File: src/rtl/ddma_arb_pkg.sv
// ddma_arb_pkg
// Shared types and defaults for the DDMA arbiter slice.
//   ddma_arb_state_t       : arbiter FSM states
//   DEFAULT_TIMEOUT_CYCLES : default watchdog limit per transfer
package ddma_arb_pkg;

  typedef enum logic [1:0] {
    IDLE  = 2'd0,
    ISSUE = 2'd1,
    BUSY  = 2'd2,
    DONE  = 2'd3
  } ddma_arb_state_t;

  localparam int DEFAULT_TIMEOUT_CYCLES = 1024;

endpackage

File: src/rtl/rr_arbiter.sv
// rr_arbiter
// Combinational rotating-priority select. The search starts one position
// after the last owner and wraps, so the previous owner is considered last.
// Ports:
//   req_i   : request vector
//   last_i  : index of the previous owner
//   grant_o : one-hot winner (zero when no request)
//   idx_o   : binary index of the winner
//   valid_o : at least one request present
module rr_arbiter import ddma_arb_pkg::*; #(
  parameter int NUM_REQ = 4
) (
  input  logic [NUM_REQ-1:0]         req_i,
  input  logic [$clog2(NUM_REQ)-1:0] last_i,
  output logic [NUM_REQ-1:0]         grant_o,
  output logic [$clog2(NUM_REQ)-1:0] idx_o,
  output logic                       valid_o
);

  localparam int IDXW = $clog2(NUM_REQ);
  localparam logic [IDXW:0] NUM_REQ_W = (IDXW+1)'(NUM_REQ);

  logic [IDXW:0]   sum;
  logic [IDXW-1:0] cand;

  // Walk the candidates last+1 .. last+NUM_REQ (mod NUM_REQ); the first
  // requester found wins. The extra sum bit keeps the wrap subtraction exact
  // for non-power-of-two requester counts.
  always_comb begin
    grant_o = '0;
    idx_o   = '0;
    valid_o = 1'b0;
    sum     = '0;
    cand    = '0;
    for (int off = 1; off <= NUM_REQ; off++) begin
      sum = {1'b0, last_i} + (IDXW+1)'(off);
      if (sum >= NUM_REQ_W) begin
        sum = sum - NUM_REQ_W;
      end
      cand = sum[IDXW-1:0];
      if (!valid_o && req_i[cand]) begin
        valid_o       = 1'b1;
        grant_o[cand] = 1'b1;
        idx_o         = cand;
      end
    end
  end

endmodule

File: src/rtl/ddma_arbiter.sv
// ddma_arbiter
// Shares one DDMA engine between NUM_REQ requesters with round-robin grants,
// follows the DDMA busy handshake, pulses per-requester completion and aborts
// transfers that exceed TIMEOUT_CYCLES.
// Ports:
//   clock, reset      : clock and synchronous active-low reset
//   req_in            : per-requester request level
//   addr_in/nbytes_in : packed per-requester address / byte count
//   grant_out         : one-hot current owner
//   done_out          : one-cycle completion (or abort) pulse to the owner
//   err_clr_in        : clears the sticky timeout flag
//   err_out/err_id_out: sticky timeout flag and the requester that caused it
//   dma_addr_out, dma_nbytes_out, dma_cmd_out : to the DDMA engine
//   dma_status_in     : DDMA busy indication
module ddma_arbiter import ddma_arb_pkg::*; #(
  parameter int NUM_REQ        = 4,
  parameter int DATA_WIDTH     = 32,
  parameter int TIMEOUT_CYCLES = DEFAULT_TIMEOUT_CYCLES
) (
  input  logic                          clock,
  input  logic                          reset,
  input  logic [NUM_REQ-1:0]            req_in,
  input  logic [NUM_REQ*DATA_WIDTH-1:0] addr_in,
  input  logic [NUM_REQ*DATA_WIDTH-1:0] nbytes_in,
  output logic [NUM_REQ-1:0]            grant_out,
  output logic [NUM_REQ-1:0]            done_out,
  input  logic                          err_clr_in,
  output logic                          err_out,
  output logic [$clog2(NUM_REQ)-1:0]    err_id_out,
  output logic [DATA_WIDTH-1:0]         dma_addr_out,
  output logic [DATA_WIDTH-1:0]         dma_nbytes_out,
  output logic                          dma_cmd_out,
  input  logic                          dma_status_in
);

  localparam int IDXW = $clog2(NUM_REQ);
  localparam int WDW  = $clog2(TIMEOUT_CYCLES + 1);
  localparam logic [WDW-1:0] WD_LAST = WDW'(TIMEOUT_CYCLES - 1);

  ddma_arb_state_t       state_q, state_d;
  logic [NUM_REQ-1:0]    grant_q, grant_d;
  logic [NUM_REQ-1:0]    done_q, done_d;
  logic [DATA_WIDTH-1:0] addr_q, addr_d;
  logic [DATA_WIDTH-1:0] nbytes_q, nbytes_d;
  logic [IDXW-1:0]       owner_q, owner_d;
  logic [IDXW-1:0]       last_q, last_d;
  logic [IDXW-1:0]       err_id_q, err_id_d;
  logic                  err_q, err_d;
  logic [WDW-1:0]        wd_q, wd_d;
  logic                  timeout;

  logic [NUM_REQ-1:0]    arb_grant;
  logic [IDXW-1:0]       arb_idx;
  logic                  arb_valid;

  logic [DATA_WIDTH-1:0] addr_arr   [NUM_REQ];
  logic [DATA_WIDTH-1:0] nbytes_arr [NUM_REQ];

  for (genvar g = 0; g < NUM_REQ; g++) begin : g_unpack
    assign addr_arr[g]   = addr_in[g*DATA_WIDTH +: DATA_WIDTH];
    assign nbytes_arr[g] = nbytes_in[g*DATA_WIDTH +: DATA_WIDTH];
  end

  rr_arbiter #(
    .NUM_REQ (NUM_REQ)
  ) u_rr (
    .req_i   (req_in),
    .last_i  (last_q),
    .grant_o (arb_grant),
    .idx_o   (arb_idx),
    .valid_o (arb_valid)
  );

  // Next-state logic. IDLE spends one cycle latching the winner and a second
  // deciding between ISSUE and the zero-length shortcut, which is why a grant
  // is visible one cycle before the command. done_out is raised on every
  // entry into DONE so it coincides with that one-cycle state; a timeout also
  // enters DONE, so aborted requesters still get their pulse.
  always_comb begin
    state_d  = state_q;
    grant_d  = grant_q;
    done_d   = '0;
    addr_d   = addr_q;
    nbytes_d = nbytes_q;
    owner_d  = owner_q;
    last_d   = last_q;
    err_d    = err_q;
    err_id_d = err_id_q;
    wd_d     = wd_q;
    timeout  = 1'b0;

    case (state_q)
      IDLE: begin
        if (grant_q == '0) begin
          if (arb_valid) begin
            grant_d  = arb_grant;
            owner_d  = arb_idx;
            addr_d   = addr_arr[arb_idx];
            nbytes_d = nbytes_arr[arb_idx];
          end
        end else begin
          wd_d = '0;
          if (nbytes_q != '0) begin
            state_d = ISSUE;
          end else begin
            state_d = DONE;
          end
        end
      end
      ISSUE: begin
        wd_d = wd_q + WDW'(1);
        if (wd_q == WD_LAST) begin
          timeout = 1'b1;
          state_d = DONE;
        end else if (dma_status_in) begin
          state_d = BUSY;
        end
      end
      BUSY: begin
        wd_d = wd_q + WDW'(1);
        if (wd_q == WD_LAST) begin
          timeout = 1'b1;
          state_d = DONE;
        end else if (!dma_status_in) begin
          state_d = DONE;
        end
      end
      DONE: begin
        grant_d = '0;
        last_d  = owner_q;
        wd_d    = '0;
        state_d = IDLE;
      end
      default: begin
        state_d = IDLE;
      end
    endcase

    if (state_d == DONE) begin
      done_d[owner_q] = 1'b1;
    end

    // A fresh timeout outranks a simultaneous clear.
    if (timeout) begin
      err_d    = 1'b1;
      err_id_d = owner_q;
    end else if (err_clr_in) begin
      err_d    = 1'b0;
      err_id_d = '0;
    end
  end

  // State and output registers. The pointer resets to the last requester so
  // requester 0 is first in line after reset.
  always_ff @(posedge clock) begin
    if (!reset) begin
      state_q  <= IDLE;
      grant_q  <= '0;
      done_q   <= '0;
      addr_q   <= '0;
      nbytes_q <= '0;
      owner_q  <= '0;
      last_q   <= IDXW'(NUM_REQ - 1);
      err_q    <= 1'b0;
      err_id_q <= '0;
      wd_q     <= '0;
    end else begin
      state_q  <= state_d;
      grant_q  <= grant_d;
      done_q   <= done_d;
      addr_q   <= addr_d;
      nbytes_q <= nbytes_d;
      owner_q  <= owner_d;
      last_q   <= last_d;
      err_q    <= err_d;
      err_id_q <= err_id_d;
      wd_q     <= wd_d;
    end
  end

  assign grant_out      = grant_q;
  assign done_out       = done_q;
  assign err_out        = err_q;
  assign err_id_out     = err_id_q;
  assign dma_addr_out   = addr_q;
  assign dma_nbytes_out = nbytes_q;
  assign dma_cmd_out    = (state_q == ISSUE);

endmodule

File: config.mk
export PLATFORM = ihp-sg13g2
export DESIGN_NAME = ddma_arbiter
export DESIGN_NICKNAME = d
export VERILOG_FILES = /design/src/rtl/ddma_arb_pkg.sv /design/src/rtl/rr_arbiter.sv /design/src/rtl/ddma_arbiter.sv
export SDC_FILE = /design/constraint.sdc
export NUM_CORES = 1
export LEC_CHECK = 0
export BUFFER_PORTS_ARGS = -buffer_cell sg13g2_buf_4
export CAP_MARGIN = 0
export CORE_ASPECT_RATIO = 0.9
export CORE_MARGIN = 30
export CORE_UTILIZATION = 48
export DETAILED_ROUTE_END_ITERATION = 16
export GPL_TIMING_DRIVEN = 0
export MAX_ROUTING_LAYER = Metal4
export PLACE_DENSITY_LB_ADDON = 0.12
export SYNTH_ARGS = -nofsm -noshare
export SYNTH_HDL_FRONTEND = slang
export SYNTH_SLANG_ARGS = --single-unit
File: constraint.sdc
create_clock -name clock -period 1.51 [get_ports clock]
set_input_delay 0.0755 -clock clock [delete_from_list [all_inputs] [get_ports clock]]
set_output_delay 0.0755 -clock clock [all_outputs]
set_load 0.01 [all_outputs]
File: ihp-sg13g2_excerpts/config.mk
# From ihp-sg13g2/config.mk (excerpt)
# A value set with ?= is a default, which the design's own settings replace.
export DONT_USE_CELLS += \
sg13g2_lgcp_1 \
sg13g2_sighold \
sg13g2_slgcp_1 \
sg13g2_dfrbp_2
export MIN_ROUTING_LAYER    ?= Metal2
export MAX_ROUTING_LAYER    ?= Metal5
File: ihp-sg13g2_excerpts/tech.lef
# From ihp-sg13g2/lef/sg13g2_tech.lef (excerpt)
LAYER Metal2
  TYPE ROUTING ;
  DIRECTION VERTICAL ;
  PITCH 0.48 ;
  WIDTH 0.20 ;
END Metal2
LAYER Metal3
  TYPE ROUTING ;
  DIRECTION HORIZONTAL ;
  PITCH 0.42 ;
  WIDTH 0.20 ;
END Metal3
LAYER Metal4
  TYPE ROUTING ;
  DIRECTION VERTICAL ;
  PITCH 0.48 ;
  WIDTH 0.20 ;
END Metal4
LAYER Metal5
  TYPE ROUTING ;
  DIRECTION HORIZONTAL ;
  PITCH 0.42 ;
  WIDTH 0.20 ;
END Metal5
# From ihp-sg13g2/lef/sg13g2_stdcell.lef (excerpt)
SITE CoreSite
  CLASS CORE ;
  SIZE 0.48 BY 3.78 ;
END CoreSite
File: ihp-sg13g2_excerpts/setRC.tcl
# From ihp-sg13g2/setRC.tcl (excerpt)
# Resistance in kohm and capacitance in pF, per um of wire. Final timing uses extracted values instead.
set_layer_rc -layer Metal2 -resistance 2.53519E-03 -capacitance 1.69121E-04
set_layer_rc -layer Metal3 -resistance 1.54329E-03 -capacitance 1.82832E-04
set_layer_rc -layer Metal4 -resistance 6.31424E-04 -capacitance 1.66454E-04
set_layer_rc -layer Metal5 -resistance 6.84051E-04 -capacitance 8.57431E-05
set_wire_rc -signal -resistance 2.07259E-03 -capacitance 1.73072E-04
set_wire_rc -clock -resistance 2.48603E-03 -capacitance 1.44812E-04
File: ihp-sg13g2_excerpts/cells.lib
/* An excerpt, not the whole library; the values are those that the flow read. Cells: for some kinds
   of gate, the type with the most total area after synthesis of run 1. Some cells of the worst
   setup path after layout of run 1 are included. Some of that path's arcs have their delay table,
   in full. Where several tables fit an arc's edges, the slowest sets its delay; tables that set no
   delay on this path are left out. The other tables are samples, cut to their first index points.
   Other cells, attributes and tables are omitted. */
/* ihp-sg13g2/lib/sg13g2_stdcell_typ_1p20V_25C.lib */
library (sg13g2_stdcell_typ_1p20V_25C) {
  delay_model : table_lookup;
  capacitive_load_unit (1,pf);
  leakage_power_unit : "1pW";
  time_unit : "1ns";
  voltage_unit : "1V";
  nom_temperature : 25;
  nom_voltage : 1.2;
  operating_conditions (sg13g2_stdcell_typ_1p20V_25C) {
    process : 1;
    temperature : 25;
    voltage : 1.2;
  }
  power_lut_template (POWER_7x7ds1) {
    variable_1 : input_transition_time;
    variable_2 : total_output_net_capacitance;
  }
  lu_table_template (TIMING_DELAY_7x7ds1) {
    variable_1 : input_net_transition;
    variable_2 : total_output_net_capacitance;
  }
  power_lut_template (passive_POWER_7x1ds1) {
    variable_1 : input_transition_time;
  }
  cell (sg13g2_a22oi_1) {
    area : 10.8486;
    cell_leakage_power : 138.865;
    pin (Y) {
      direction : "output";
      function : "!((A1*A2)+(B1*B2))";
      timing () {
        related_pin : "B2";
        timing_sense : negative_unate;
        timing_type : combinational;
        when : "(A1 * !A2)";
        cell_fall (TIMING_DELAY_7x7ds1) {
          index_1 ("0.0186, 0.0966, 0.174, 0.3294, 0.6408, 1.263, 2.5074");
          index_2 ("0.001, 0.0234, 0.039, 0.0648, 0.108, 0.18, 0.3");
          values ( \
            "0.0346027, 0.128508, 0.192537, 0.297978, 0.474808, 0.768829, 1.25867", \
            "0.0598503, 0.170419, 0.23514, 0.340913, 0.517417, 0.811947, 1.30177", \
            "0.0741788, 0.206527, 0.275347, 0.382694, 0.559502, 0.853616, 1.34394", \
            "0.0935818, 0.263053, 0.343488, 0.461037, 0.642365, 0.936887, 1.42612", \
            "0.1207, 0.346919, 0.449692, 0.590871, 0.795374, 1.10384, 1.59528", \
            "0.156251, 0.466003, 0.601299, 0.786018, 1.0386, 1.39681, 1.92503", \
            "0.202641, 0.623543, 0.812434, 1.06019, 1.39482, 1.84742, 2.47895" \
          );
        }
      }
    }
    pin (A1) {
      direction : "input";
      capacitance : 0.00310361;
      rise_capacitance : 0.00308057;
      fall_capacitance : 0.00312665;
    }
    pin (A2) {
      direction : "input";
      capacitance : 0.00309569;
      rise_capacitance : 0.00314706;
      fall_capacitance : 0.00304433;
    }
    pin (B1) {
      direction : "input";
      capacitance : 0.00303787;
      rise_capacitance : 0.00317505;
      fall_capacitance : 0.0029007;
    }
    pin (B2) {
      direction : "input";
      capacitance : 0.00301539;
      rise_capacitance : 0.00307879;
      fall_capacitance : 0.002952;
    }
  }
  cell (sg13g2_dfrbpq_1) {
    area : 48.9888;
    cell_leakage_power : 510.516;
    pin (Q) {
      direction : "output";
      function : "IQ";
    }
    pin (CLK) {
      direction : "input";
      capacitance : 0.00276968;
      rise_capacitance : 0.00296935;
      fall_capacitance : 0.00253673;
      internal_power () {
        rise_power (passive_POWER_7x1ds1) {
          index_1 ("0.0186, 0.0966, 0.174");
          values ( \
            "0.0110468, 0.0106605, 0.0106869" \
          );
        }
      }
    }
    pin (D) {
      direction : "input";
      capacitance : 0.00141962;
      rise_capacitance : 0.00140953;
      fall_capacitance : 0.00142972;
    }
    pin (RESET_B) {
      direction : "input";
      capacitance : 0.00508666;
      rise_capacitance : 0.00509659;
      fall_capacitance : 0.00507838;
    }
    ff (IQ,IQN) {
      clear : "RESET_B'";
      clocked_on : "CLK";
      next_state : "D";
    }
  }
  cell (sg13g2_mux2_1) {
    area : 18.144;
    cell_leakage_power : 246.339;
    pin (X) {
      direction : "output";
      function : "(!S*A0)+(S*A1)";
      internal_power () {
        related_pin : "S";
        rise_power (POWER_7x7ds1) {
          index_1 ("0.0186, 0.0966, 0.174");
          index_2 ("0.001, 0.0234, 0.039");
          values ( \
            "0.00907677, 0.00945737, 0.00948487", \
            "0.00898543, 0.00934673, 0.00940513", \
            "0.00895423, 0.00924473, 0.00930633" \
          );
        }
      }
    }
    pin (A0) {
      direction : "input";
      capacitance : 0.00278055;
      rise_capacitance : 0.00282301;
      fall_capacitance : 0.00273808;
    }
    pin (A1) {
      direction : "input";
      capacitance : 0.00288461;
      rise_capacitance : 0.0029269;
      fall_capacitance : 0.00284232;
    }
    pin (S) {
      direction : "input";
      capacitance : 0.00505031;
      rise_capacitance : 0.00509659;
      fall_capacitance : 0.00500403;
    }
  }
  cell (sg13g2_nor4_2) {
    area : 21.7728;
    pin (Y) {
      direction : "output";
      function : "!(A+B+C+D)";
      timing () {
        related_pin : "B";
        timing_sense : negative_unate;
        timing_type : combinational;
        cell_rise (TIMING_DELAY_7x7ds1) {
          index_1 ("0.0186, 0.0966, 0.174, 0.3294, 0.6408, 1.263, 2.5074");
          index_2 ("0.001, 0.0468, 0.078, 0.1296, 0.216, 0.36, 0.6");
          values ( \
            "0.106402, 0.381209, 0.565723, 0.870422, 1.38039, 2.23012, 3.64633", \
            "0.131772, 0.407908, 0.592791, 0.898184, 1.40872, 2.25888, 3.6756", \
            "0.148284, 0.429142, 0.614416, 0.91995, 1.43094, 2.28123, 3.69725", \
            "0.171035, 0.469407, 0.655678, 0.961455, 1.47611, 2.32276, 3.73989", \
            "0.198486, 0.541047, 0.735455, 1.04524, 1.55715, 2.40812, 3.82583", \
            "0.229612, 0.652975, 0.869757, 1.19948, 1.724, 2.5772, 3.99471", \
            "0.283305, 0.82364, 1.08197, 1.45514, 2.02385, 2.90841, 4.33699" \
          );
        }
      }
    }
    pin (A) {
      direction : "input";
      capacitance : 0.00575888;
      rise_capacitance : 0.00569235;
      fall_capacitance : 0.0058254;
    }
    pin (B) {
      direction : "input";
      capacitance : 0.00571716;
      rise_capacitance : 0.00569981;
      fall_capacitance : 0.0057345;
    }
    pin (C) {
      direction : "input";
      capacitance : 0.00567206;
      rise_capacitance : 0.00570015;
      fall_capacitance : 0.00564397;
    }
    pin (D) {
      direction : "input";
      capacitance : 0.00553397;
      rise_capacitance : 0.00571868;
      fall_capacitance : 0.00534926;
    }
  }
}
* Word-level counts from Yosys, hierarchy flattened
Cells that the tools add are included.
** Word-level totals
- Memory bits (read-only) :: 0
- Bits in registers :: 92
- RAM bits :: 0
- Memories :: 0
- Latch bits :: 0
- Output and inout bits :: 76
** Cells by class
- Multiplexer cells :: 58
- $add $sub $neg :: 9
- Reduce and logical (&&, ||, !) cells :: 20
- Div/mod/pow operators :: 0
- Magnitude comparators :: 15
- Shifts and indexed selects :: 0
- Equality and inequality tests :: 8
- Bitwise logic cells :: 4
- Multiply operators :: 0
** Operators by type and width (count)
- $bmux 32 s2 :: 2
- $mux 32 :: 4
- $pmux 11 s3 :: 1
- $mux 2 :: 16
- $reduce_bool 32->1 :: 1
- $mux 4 :: 6
- $mux 1 :: 17
- $ge 3x3->1 const B :: 5
- $lt 2x3->1 const B :: 5
- $or 4x4->4 :: 3
- $add 11x1->11 const B :: 1
- $eq 11x10->1 const B :: 1
- $mux 11 :: 1
- $demux 1 s2 :: 5
- $ge 2x1->1 const B :: 5
- $bmux 1 s2 :: 4
- $logic_and 1x1->1 :: 8
- $pmux 2 s4 :: 1
- $pmux 4 s2 :: 1
- $sub 2x1->2 const B :: 4
- $add 2x2->3 const B :: 2
- $eq 2x2->1 const B :: 3
- $ne 2x2->1 const B :: 3
- $reduce_and 3->1 :: 2
- 10 further kinds :: 13

* Logic depth before layout (Yosys ltp)
Gate-level depths: netlist of run 1.
- Depth in word-level cells :: 19
- Gate-level depth with buffers :: 10

* By module
A second synthesis of run 1 with hierarchy kept.
** Second synthesis, totals
- Cells, all modules :: 574
- Area total of the unflattened synthesis :: 10744.7 sq um
** By module, submodules not included
- ddma_arbiter :: area an instance 10407.3 sq um, cells each 536, sequential area each 4507.0 sq um, times used 1
- rr_arbiter :: area an instance 337.4 sq um, cells each 38, sequential area each 0.0 sq um, times used 1

* Least setup slack after synthesis of run 1
Ideal clock, no wire load.
- Kind :: register -> register
- Start point :: reg grant_q[0], in the netlist grant_out[0]
- End point :: reg addr_q[10], in the netlist dma_addr_out[10]
- Buffers on the path :: 4
- Slack :: 0.261 ns
- Stages on the path, launching flop included :: 11
- Arrival time :: 1.120 ns
- Setup time :: 0.128 ns
- Clock period less this slack :: 1.249 ns
- Cells stage by stage :: dfrbpq_1 -> nor4_2 -> nand2_1 -> buf_2 -> nor2_2 -> buf_4 -> and3_2 -> buf_8 -> buf_16 -> a22oi_1 -> o21ai_1
** Between the ends
- Cells in the longest elaborated chain, start to end :: 2
** Ends and longest elaborated chain
- from (decl) :: RTL line ddma_arbiter.sv:41 : logic [NUM_REQ-1:0] grant_q, grant_d;
- from (signal assigned) :: RTL line ddma_arbiter.sv:169 : grant_q <= grant_d;
- $logic_not 4->1 :: RTL line ddma_arbiter.sv:94 : if (grant_q == '0) begin
- $reduce_and 3->1 (no line)
- to (signal assigned) :: RTL line ddma_arbiter.sv:171 : addr_q <= addr_d;
- to (decl) :: RTL line ddma_arbiter.sv:43 : logic [DATA_WIDTH-1:0] addr_q, addr_d;
No other way between the ends.
A chain may end at the register's enable or synchronous reset.

* Worst setup path in the final report of run 1
- Start point :: reg grant_q[1], in the netlist grant_out[1]
- End point :: reg nbytes_q[19], in the netlist dma_nbytes_out[19]
** Between the ends
- Cells in the longest elaborated chain, start to end :: 2
** Ends and longest elaborated chain
- $logic_not 4->1 :: RTL line ddma_arbiter.sv:94
- $reduce_and 3->1 (no line)
- to (signal assigned) :: RTL line ddma_arbiter.sv:172 : nbytes_q <= nbytes_d;
- to (decl) :: RTL line ddma_arbiter.sv:44 : logic [DATA_WIDTH-1:0] nbytes_q, nbytes_d;
No other way between the ends.

* The excerpt's cells in the synthesized netlist of run 1
** Cells by type
- dfrbpq_1 :: count 92, area of all instances 4507.0 sq um
- mux2_1 :: count 131, area of all instances 2376.9 sq um
- a22oi_1 :: count 66, area of all instances 716.0 sq um
- nor4_2 :: count 1, area of all instances 21.8 sq um
- types not in the excerpt (29) :: count 321, area of all instances 3253.2 sq um
- total :: count 611, area of all instances 10874.8 sq um

* Slew, load and delay along the final worst setup path of run 1
Extracted parasitics: loads include the wires, and delays are computed at the effective capacitance, not at the whole load.
** Start of the path
- Kind :: register -> register
- Launch clock arrival :: 0.2945 ns
** Arc by arc
- dfrbpq_2 :: pins CLK to Q, edge in and out rise to fall, input wire delay 0.0000 ns, slew at the input 0.0285 ns, load 0.0177 pF, arc delay 0.1942 ns
- nor4_2 :: pins B to Y, edge in and out fall to rise, input wire delay 0.0002 ns, slew at the input 0.0399 ns, load 0.0098 pF, arc delay 0.1663 ns
- nand2_1 :: pins B to Y, edge in and out rise to fall, input wire delay 0.0001 ns, slew at the input 0.1424 ns, load 0.0054 pF, arc delay 0.0909 ns
- buf_2 :: pins A to X, edge in and out fall to fall, input wire delay 0.0000 ns, slew at the input 0.0549 ns, load 0.0138 pF, arc delay 0.0952 ns
- buf_8 :: pins A to X, edge in and out fall to fall, input wire delay 0.0001 ns, slew at the input 0.0340 ns, load 0.0422 pF, arc delay 0.0848 ns
- nor4_2 :: pins B to Y, edge in and out fall to rise, input wire delay 0.0005 ns, slew at the input 0.0306 ns, load 0.0053 pF, arc delay 0.1359 ns
- buf_2 :: pins A to X, edge in and out rise to rise, input wire delay 0.0000 ns, slew at the input 0.1081 ns, load 0.0154 pF, arc delay 0.1195 ns
- buf_8 :: pins A to X, edge in and out rise to rise, input wire delay 0.0003 ns, slew at the input 0.0445 ns, load 0.0689 pF, arc delay 0.0946 ns
- buf_4 :: pins A to X, edge in and out rise to rise, input wire delay 0.0014 ns, slew at the input 0.0466 ns, load 0.0144 pF, arc delay 0.0968 ns
- buf_2 :: pins A to X, edge in and out rise to rise, input wire delay 0.0002 ns, slew at the input 0.0322 ns, load 0.0395 pF, arc delay 0.1213 ns
- a22oi_1 :: pins B2 to Y, edge in and out rise to fall, input wire delay 0.0006 ns, slew at the input 0.0893 ns, load 0.0116 pF, arc delay 0.1088 ns
- o21ai_1 :: pins B1 to Y, edge in and out fall to rise, input wire delay 0.0002 ns, slew at the input 0.0964 ns, load 0.0058 pF, arc delay 0.0706 ns
** At the end point
- Arrival time :: 1.6772 ns
- Data required time :: 1.6646 ns
- Slack :: -0.0127 ns

==> flow_summary.ini, run 1 <==
[detailed_routing]
drc = 0
antenna_left = 0
wirelength_um = 41300
drt-initial-drc-count = 523
vias = 6513
wl_per_cell_um = 36.68
firstDrtPassIters = 5
vias_per_cell = 5.784

[setup_path]
r2r_cells = 11
path_buf_inv = 6
r2r-start = grant_out[1]
cpPeakStageDelay_ns = 0.19
reg2reg_to = dma_nbytes_out[19]
arrival_ns = 1.68
r2r_slack_ns = -0.01
crit_top_cell = buf_2
end_kind = register
path_delay_family = buffers and inverters
cpMaxStageDelayCell = dfrbpq_2
cp.required_ns = 1.66
cp_cell_sequence = nor4_2, nand2_1, buf_2, buf_8, nor4_2, buf_2, buf_8, buf_4, buf_2, a22oi_1, o21ai_1
critPathMaxFanout = 8
critical_path_class = reg2reg
worstSetupStartpointType = register

[floorplanning]
tap_cells = 0
coreArea_um2 = 22150
dieArea_um2 = 44350
start_util_pct = 49.10
ioPinCount = 340
die_w_um = 218.7
die_h_um = 202.8
std_cell_rows = 37

[pwr]
switching_power_uw = 2568
vdd_drop_max_mv = 12.57
clockPowerShare_pct = 23.7
swShare_pct = 25.62
p_comb_share_pct = 32.9
p_leak_uw = 0.4392
seqPwrFrac_pct = 43.3
power_density_nw_per_um2 = 537.9
power.internal_uw = 7454

[timing]
rsz0062_at_grt = yes
timing.final.ws_setup_ns = -0.01269
drv_fanout = 1
relSlewSlack_pct = 88.90
skew_ns = 0.006752
period_needed_ns = 1.523
fmax_mhz = 656.7
tns_ns = -0.01832
worstMarginPinSlew_ns = 0.2783
final_hold_viol_count = 0
setup_viol = 2
slew_viol_final = 0
period_share_pct = 100.8

[min_path]
hp-class = in2reg
min_path_cells = 5
worstHoldStart = req_in[2]
whs_endpoint = grant_out[2]

[cells_and_area]
drive_gt1_share_pct = 38.63
layout.cells.non_filler = 1126
area_growth_pct = 71.29
nNetsFinal = 1388
finalInstanceArea_um2 = 18630
multi_input_area_um2 = 5398
register_area_um2 = 4514
antenna_cells = 0
fill_cells = 793

[yosys]
synth.distinct_cells = 33
yosysTopAreaCell = dfrbpq_1
yosys.area.top_type_share_pct = 41.44
yosys_warnings = 1
yosysSeqAreaShare_pct = 41.44
synthesis.area_um2 = 10880
yosysMostFrequentCell = mux2_1
syn_area_per_cell_um2 = 17.80
synth_ff_type = dfrbpq_1
synth_common_cells = 131 x mux2_1, 92 x dfrbpq_1, 81 x nand2_1
synthCells = 611
yosys-top-cells-area = dfrbpq_1 41%, mux2_1 22%, a22oi_1 6.6%
synth_seq_cells = 92

[clock_network]
cts.clk_slew.worst_paths_ns = 0.03
cts_num_sinks = 92
insertion_delay_ns = 0.30
htree_levels = 4
cts_tree = done
numCtsBuffers = 17
cts_root_buffer = buf_8
cts_buffer_depth = 2

[placed_design]
gp_congestion = 0.8144
placed_area_um2 = 16730
dp_cells = 1082
io_buffers = 335
dp_hpwl_um = 33470
dpl_worst_slack_ns = -0.7922

[run_status]
status = complete, but fails checks
violations = max-fanout violations, negative setup slack

[grt]
grt_max_degree = 17
grt_pass1_vias = 6732
antenna_found_initial = 0
grt.total_usage_pct = 15.83
grt_pass1_wl_um = 55430
grt.overflow.total = 0

[run]
maxCapViolCount = 0
[layout make-up]
cell class	count	area share (%)
Sequential cell	92	24.23
Tie cell	92	3.584
Clock buffer	17	4.022
Clock inverter	4	0.1169
Multi-Input combinational cell	456	28.97
Buffer	51	5.492
Timing Repair Buffer	406	33.34
Inverter	8	0.2435
[registers in the layout, indices dropped and copies added (netlist names)]
| signal | cells |
|---|---|
| owner_q | 2 |
| err_id_out | 2 |
| dma_addr_out | 32 |
| dma_nbytes_out | 32 |
| wd_q | 11 |
| last_q | 2 |
| state_q | 2 |
| done_out | 4 |
| err_out | 1 |
| grant_out | 4 |
[layout by cell type, fill, tap and decap left out, types with 10 or more instances in the layout]
cell type	n
buf_8	22
buf_4	350
tiehi	92
a21oi_1	15
a22oi_1	66
nor2_1	24
inv_1	11
buf_1	47
o21ai_1	76
buf_16	42
mux2_1	131
buf_2	10
nor4_1	10
nand2_1	81
dfrbpq_1	88
[worst register-to-register path: stages, from the launching register on]
cell and delay, ns:
dfrbpq_2 0.19, nor4_2 0.17, nand2_1 0.09, buf_2 0.10, buf_8 0.08, nor4_2 0.14, buf_2 0.12, buf_8 0.09
buf_4 0.10, buf_2 0.12, a22oi_1 0.11, o21ai_1 0.07
[through the flow]
stage / total power (uW) / utilization (%) / hold WS (ns)
2_1_floorplan: 5632 / - / 0.2147
3_3_place_gp: 7115 / 74.03 / 0.2848
3_5_place_dp: 7285 / 75.50 / 0.2888
4_1_cts: 9821 / 81.16 / 0.008926
5_1_grt: 10390 / 84.10 / 0.02834
6_report: 10020 / 84.10 / 0.05457
[routing by layer]
layer   share of wire [%]  wire length [um]  vias to the layer above  global-route usage, %
Metal1                  -                 -                     3240                      -
Metal2                 54             22230                     3040                  29.20
Metal3                 41             17080                      233                  17.41
Metal4                4.8              1984                        0                 0.4568
Metal5                  0                 0                        -                      -
[power groups by stage]
stage | Combinational (uW) | Sequential, uW | Clock (uW)
3_5_place_dp | 2930 | 4360 | 0
4_1_cts | 3110 | 4330 | 2380
3_3_place_gp | 2780 | 4340 | 0
2_1_floorplan | 1250 | 4380 | 0
5_1_grt | 3520 | 4390 | 2480
6_report | 3300 | 4340 | 2380
[worst max path at each step]
stage	start	slack, ns	cells after the start	end
after global placement	grant_out[0]	0.09	10	dma_nbytes_out[5]
after global routing	last_q[1]	-0.11	12	dma_nbytes_out[19]
after detailed placement	grant_out[0]	-0.79	13	dma_nbytes_out[5]
after CTS	grant_out[2]	0.01	11	dma_nbytes_out[5]
after floorplan	grant_out[0]	0.26	10	dma_addr_out[10]
final	grant_out[1]	-0.01	11	dma_nbytes_out[19]
[timing repair]
action / CTS / global route
hold endpoints to repair: 3 / 0
pin swaps: 11 / 51
hold buffers: 3 / 0
setup buffers: 7 / 16
endpoints found under the setup margin: 67 / 69
gates resized for setup: 78 / 41
[cell families after synthesis]
logic type | share of synthesized area, %
AND/OR/NAND/NOR | 12.15
buffers and inverters | 8.976
flip-flops | 41.44
multiplexers | 21.86
other | 0.06674
XOR/XNOR | 1.068
AO/OA/AOI/OAI | 14.44
Power figures use the tool's default switching activity.
==> run 2: changes to the inputs <==
--- a/config.mk
+++ b/config.mk
@@ -5,9 +5,9 @@
 export SDC_FILE = /design/constraint.sdc
 export NUM_CORES = 1
 export LEC_CHECK = 0
+export ABC_AREA = 0
 export BUFFER_PORTS_ARGS = -buffer_cell sg13g2_buf_4
 export CAP_MARGIN = 0
-export CORE_ASPECT_RATIO = 0.9
 export CORE_MARGIN = 30
 export CORE_UTILIZATION = 48
 export DETAILED_ROUTE_END_ITERATION = 16
==> run 2 against run 1 <==
Against the previous run:
- the flow finishes with violations (max-fanout violations)
- register-to-register slack better by 0.03 ns
- non-clock buffer count up 1
- combinational power about the same
- clock power down 2%
- first-iteration DRC count down 21%
- maximum frequency up 1.1%
- largest cell class unchanged
- highest routed layer unchanged
==> flow_summary.ini, run 2 (synthesis gave the netlist of run 1 again) <==
[run_status]
status = complete, but fails checks
violations = max-fanout violations

[setup_path]
worstSetupStartpointType = input port
r2r_cells = 12
r2r_slack_ns = 0.02
crit_top_cell = buf_16
arrival_ns = 1.68
cp.required_ns = 1.68
critPathMaxFanout = 8
critical_path_class = in2reg
r2r-start = last_q[1]
reg2reg_to = dma_nbytes_out[7]
end_kind = register
cp_cell_sequence = dlygate4sd3_1, buf_8, nor2b_2, a21oi_1, o21ai_1, buf_2, buf_8, buf_16, buf_16, buf_16, buf_1, mux2_1, a22oi_1, o21ai_1
cpPeakStageDelay_ns = 0.37
cpMaxStageDelayCell = dlygate4sd3_1

[grt]
grt.overflow.total = 0
grt_pass1_wl_um = 55080
grt_max_degree = 17
antenna_found_initial = 0
grt_pass1_vias = 6693
grt.total_usage_pct = 15.78

[timing]
holdWs_ns = 0.04936
relSlewSlack_pct = 89.06
setup_viol = 0
period_share_pct = 99.69
rsz0062_at_grt = yes
fmax_mhz = 664.3
worstMarginPinSlew_ns = 0.2744
final_hold_viol_count = 0
slew_viol_final = 0
period_needed_ns = 1.505
skew_ns = 0.007277
timing.final.ws_setup_ns = 0.004613
drv_fanout = 1

[detailed_routing]
drt-initial-drc-count = 412
wl_metal2_um = 21250
routed-wl-metal4_um = 1150
wl_per_cell_um = 35.19
wirelength_um = 39650
antenna_left = 0
firstDrtPassIters = 4
route.metal3.wl_um = 17250
drc = 0
vias = 6421
vias_per_cell = 5.697

[min_path]
hp-class = in2reg
worstHoldStart = req_in[2]
whs_endpoint = grant_out[2]
min_path_cells = 5

[floorplanning]
std_cell_rows = 39
tap_cells = 0
dieArea_um2 = 44330
coreArea_um2 = 22150
ioPinCount = 340
start_util_pct = 49.11
die_w_um = 210.5
die_h_um = 210.5

[placed_design]
io_buffers = 335
gp_congestion = 0.7995
dp_hpwl_um = 33440
dpl_worst_slack_ns = -0.7777

[clock_network]
cts_tree = done
cts_num_sinks = 92
numCtsBuffers = 17
cts_buffer_depth = 2
htree_levels = 4
insertion_delay_ns = 0.30
cts_root_buffer = buf_8
cts.clk_slew.worst_paths_ns = 0.03

[pwr]
p_leak_uw = 0.4427
power_uw = 9964
power_density_nw_per_um2 = 543.8
vdd_drop_max_mv = 16.80

[cells_and_area]
drive_gt1_share_pct = 38.78
nNetsFinal = 1389
fill_cells = 838
area_growth_pct = 68.47
layout_commonest_cell = buf_4
antenna_cells = 0
final_cell_mix = 342 x buf_4, 131 x mux2_1, 92 x tiehi

[run]
maxCapViolCount = 0
## run 2: changes by cell type in the layout (fill, tap and decap cells not counted), sizes merged
cell  previous run  this run
buf            471       472
## run 2: worst max-delay path by stage
stage                               endpoint    startpoint  slack (ns)  cells past startpoint
final                      dma_nbytes_out[7]     req_in[3]       0.005                     14
after global routing       dma_nbytes_out[7]     last_q[1]       -0.06                     12
after CTS                 dma_nbytes_out[31]  grant_out[2]      0.0004                     10
after detailed placement  dma_nbytes_out[16]  grant_out[0]       -0.78                     13
after global placement       dma_addr_out[8]  grant_out[0]        0.07                     10
after floorplan             dma_addr_out[10]  grant_out[0]        0.26                     10
## run 2: where the power goes
part	internal, uW	switching, uW
Clock	1590	751
Sequential	4070	272
Combinational	1800	1480
Total	7460	2500
## run 2: repair_timing
item,CTS,global route
endpoints found under the hold margin,5,0
pin swaps,10,16
gates resized for setup,79,32
hold buffers,3,0
setup endpoints to repair,67,63
setup buffers,10,16
cloned,0,0
## run 2: final cells by class
type	instances	area, um^2	share of cell area (%)
Buffer	51	945.3	5.158
Clock buffer	17	749.3	4.089
Clock inverter	4	21.77	0.1188
Inverter	8	45.36	0.2475
Multi-Input combinational cell	456	5401	29.48
Sequential cell	92	4514	24.63
Tie cell	92	667.7	3.644
Timing Repair Buffer	407	5980	32.63
## run 2: metrics by stage
stage / instances / instance area [um^2] / utilization, % / setup TNS [ns]
after detailed placement: 1082 / 16730 / 75.52 / -43.92
after CTS: 1114 / 18000 / 81.25 / 0
after global routing: 1127 / 18330 / 82.74 / -0.9149
final: 1127 / 18330 / 82.74 / 0
after global placement: 1037 / 16400 / 74.05 / 0
after floorplan: 702 / 11540 / - / 0
## run 2: metal layers
metal | vias up | track usage (%) | part of all wire, %
Metal1 | 3247 | - | -
Metal2 | 3040 | 28.81 | 54
Metal3 | 134 | 17.84 | 44
Metal4 | 0 | 0.1271 | 2.9
Metal5 | - | - | 0
## run 2: worst max-delay path: cells and delay by family
| kind | cells | cell delay, ns |
|---|---|---|
| buffers and inverters | 8 | 0.99 |
| AOI/OAI and AO/OA | 4 | 0.33 |
| muxes | 1 | 0.17 |
| and+or+nand+nor | 1 | 0.11 |
==> run 3: changes to the inputs <==
--- a/config.mk
+++ b/config.mk
@@ -14,6 +14,7 @@
 export GPL_TIMING_DRIVEN = 0
 export MAX_ROUTING_LAYER = Metal4
 export PLACE_DENSITY_LB_ADDON = 0.12
+export REMOVE_ABC_BUFFERS = 1
 export SYNTH_ARGS = -nofsm -noshare
 export SYNTH_HDL_FRONTEND = slang
 export SYNTH_SLANG_ARGS = --single-unit
==> run 3 against run 2 <==
Against the previous run:
- the run ends with max-fanout violations, negative setup slack unresolved
- first-iteration DRC count shrank 1.9%
- clock skew fell by 0.0020 ns
- worst hold slack gained 0.0094 ns
- die area stayed put
- sequential power barely moved
- critical endpoint is now dma_addr_out[9]
- largest power group unchanged
- power decreased by 1.2%
==> flow_summary.ini, run 3 (synthesis gave the netlist of run 1 again) <==
[run_status]
status = complete, but fails checks
violations = max-fanout violations, negative setup slack

[clock_network]
numCtsBuffers = 17
cts.clk_slew.worst_paths_ns = 0.03
cts_root_buffer = buf_8
cts_num_sinks = 92
htree_levels = 4
cts_tree = done
insertion_delay_ns = 0.29
cts_buffer_depth = 2

[setup_path]
worstSetupStartpointType = input port
arrival_ns = 1.68
critPathMaxFanout = 8
path_depth = 13
critical_path_class = in2reg
r2r_cells = 11
cp.required_ns = 1.66
end_kind = register
crit_top_cell = buf_8
path_delay_family = buffers and inverters
path_buf_inv = 7
cpMaxStageDelayCell = dlygate4sd3_1
cpPeakStageDelay_ns = 0.37
cp_cell_sequence = dlygate4sd3_1, buf_8, nor2_2, o21ai_1, a221oi_1, buf_2, nor4_2, buf_2, buf_8, buf_8, buf_4, a22oi_1, o21ai_1

[grt]
antenna_found_initial = 0
grt_pass1_vias = 6577
grt_pass1_wl_um = 53660
grt_max_degree = 17
grt.total_usage_pct = 15.35
grt.overflow.total = 0

[floorplanning]
die_h_um = 210.5
ioPinCount = 340
start_util_pct = 49.11
die_w_um = 210.5
std_cell_rows = 39
coreArea_um2 = 22150
dieArea_um2 = 44330
tap_cells = 0

[min_path]
min_path_cells = 5
hp-class = in2reg

[cells_and_area]
final_cell_mix = 346 x buf_4, 131 x mux2_1, 92 x tiehi
antenna_cells = 0
layout_commonest_cell = buf_4
nNetsFinal = 1363
drive_gt1_share_pct = 38.69
area_growth_pct = 64.85

[detailed_routing]
drt-initial-drc-count = 404
vias_per_cell = 5.579
vias = 6143
drc = 0
firstDrtPassIters = 5
antenna_left = 0
wl_per_cell_um = 34.53
wirelength_um = 38010

[placed_design]
io_buffers = 339
gp_congestion = 0.8065
dp_hpwl_um = 31650

[timing]
holdWs_ns = 0.05876
final_hold_viol_count = 0
fmax_mhz = 654.4
period_needed_ns = 1.528
rsz0062_at_grt = yes
skew_ns = 0.005286
slew_viol_final = 0
period_share_pct = 101.2
drv_fanout = 1
worstMarginPinSlew_ns = 0.3425
setup_viol = 5
relSlewSlack_pct = 86.34
timing.final.ws_setup_ns = -0.01815

[pwr]
vdd_drop_max_mv = 15.40
p_leak_uw = 0.4604
power_uw = 9847
power_density_nw_per_um2 = 549.1

[run]
maxCapViolCount = 0
run 3: cell count changes in the layout (fill, tap and decap cells not counted), sizes merged:
cell  change
buf      -26
run 3: layer usage:
layer / track usage, % / vias to the layer above / wire, um
Metal4: 0.4300 / 0 / 1411
Metal2: 27.16 / 2793 / 19780
Metal5: - / - / 0
Metal1: - / 3185 / -
Metal3: 17.79 / 165 / 16820
run 3: what timing repair did:
action,4_1_cts,5_1_grt
hold buffers,3,0
endpoints found under the setup margin,65,62
endpoints found under the hold margin,3,0
gates resized for setup,108,38
pin swaps,10,29
setup buffers,13,8
run 3: layout make-up:
class | count | area, um^2
multi-input combinational | 456 | 5409
sequential | 92 | 4516
clock buffer | 17 | 749.3
inverter | 8 | 45.36
timing repair buffer | 432 | 6523
clock inverter | 4 | 21.77
fill | 859 | 4217
tie | 92 | 667.7
run 3: tightest hold or removal path: cells and delay by family:
kind | cells | cell delay (ns)
AO/OA/AOI/OAI | 1 | 0.05
buffers and inverters | 2 | 0.11
AND/OR/NAND/NOR | 2 | 0.08
run 3: worst paths after layout:
kind | from | to | slack, ns
hold reg to reg | dma_addr_out[18] | dma_addr_out[18] | 0.29
setup / recovery | req_in[1] | dma_addr_out[9] | -0.02
setup reg to reg | grant_out[1] | dma_nbytes_out[30] | 0
hold / removal | req_in[2] | grant_out[2] | 0.06
run 3: through the flow:
stage	instance area [um^2]	setup TNS, ns	cells	utilization (%)	setup WS [ns]
finish	17930	-0.04086	1101	80.96	-0.01815
global route	17930	-3.506	1101	80.96	-0.1234
CTS	17500	0	1094	79.03	0.0001062
detailed placement	16040	-41.12	1058	72.43	-0.8127
global placement	15530	-412.32	987	70.11	-6.435
floorplan	10610	-289.66	648	-	-4.448
run 3: power by group:
| part | total, uW | internal, uW | switching (uW) |
|---|---|---|---|
| logic | 3170 | 1710 | 1460 |
| clock network | 2340 | 1590 | 752 |
| registers | 4340 | 4070 | 267 |
| total | 9850 | 7370 | 2480 |
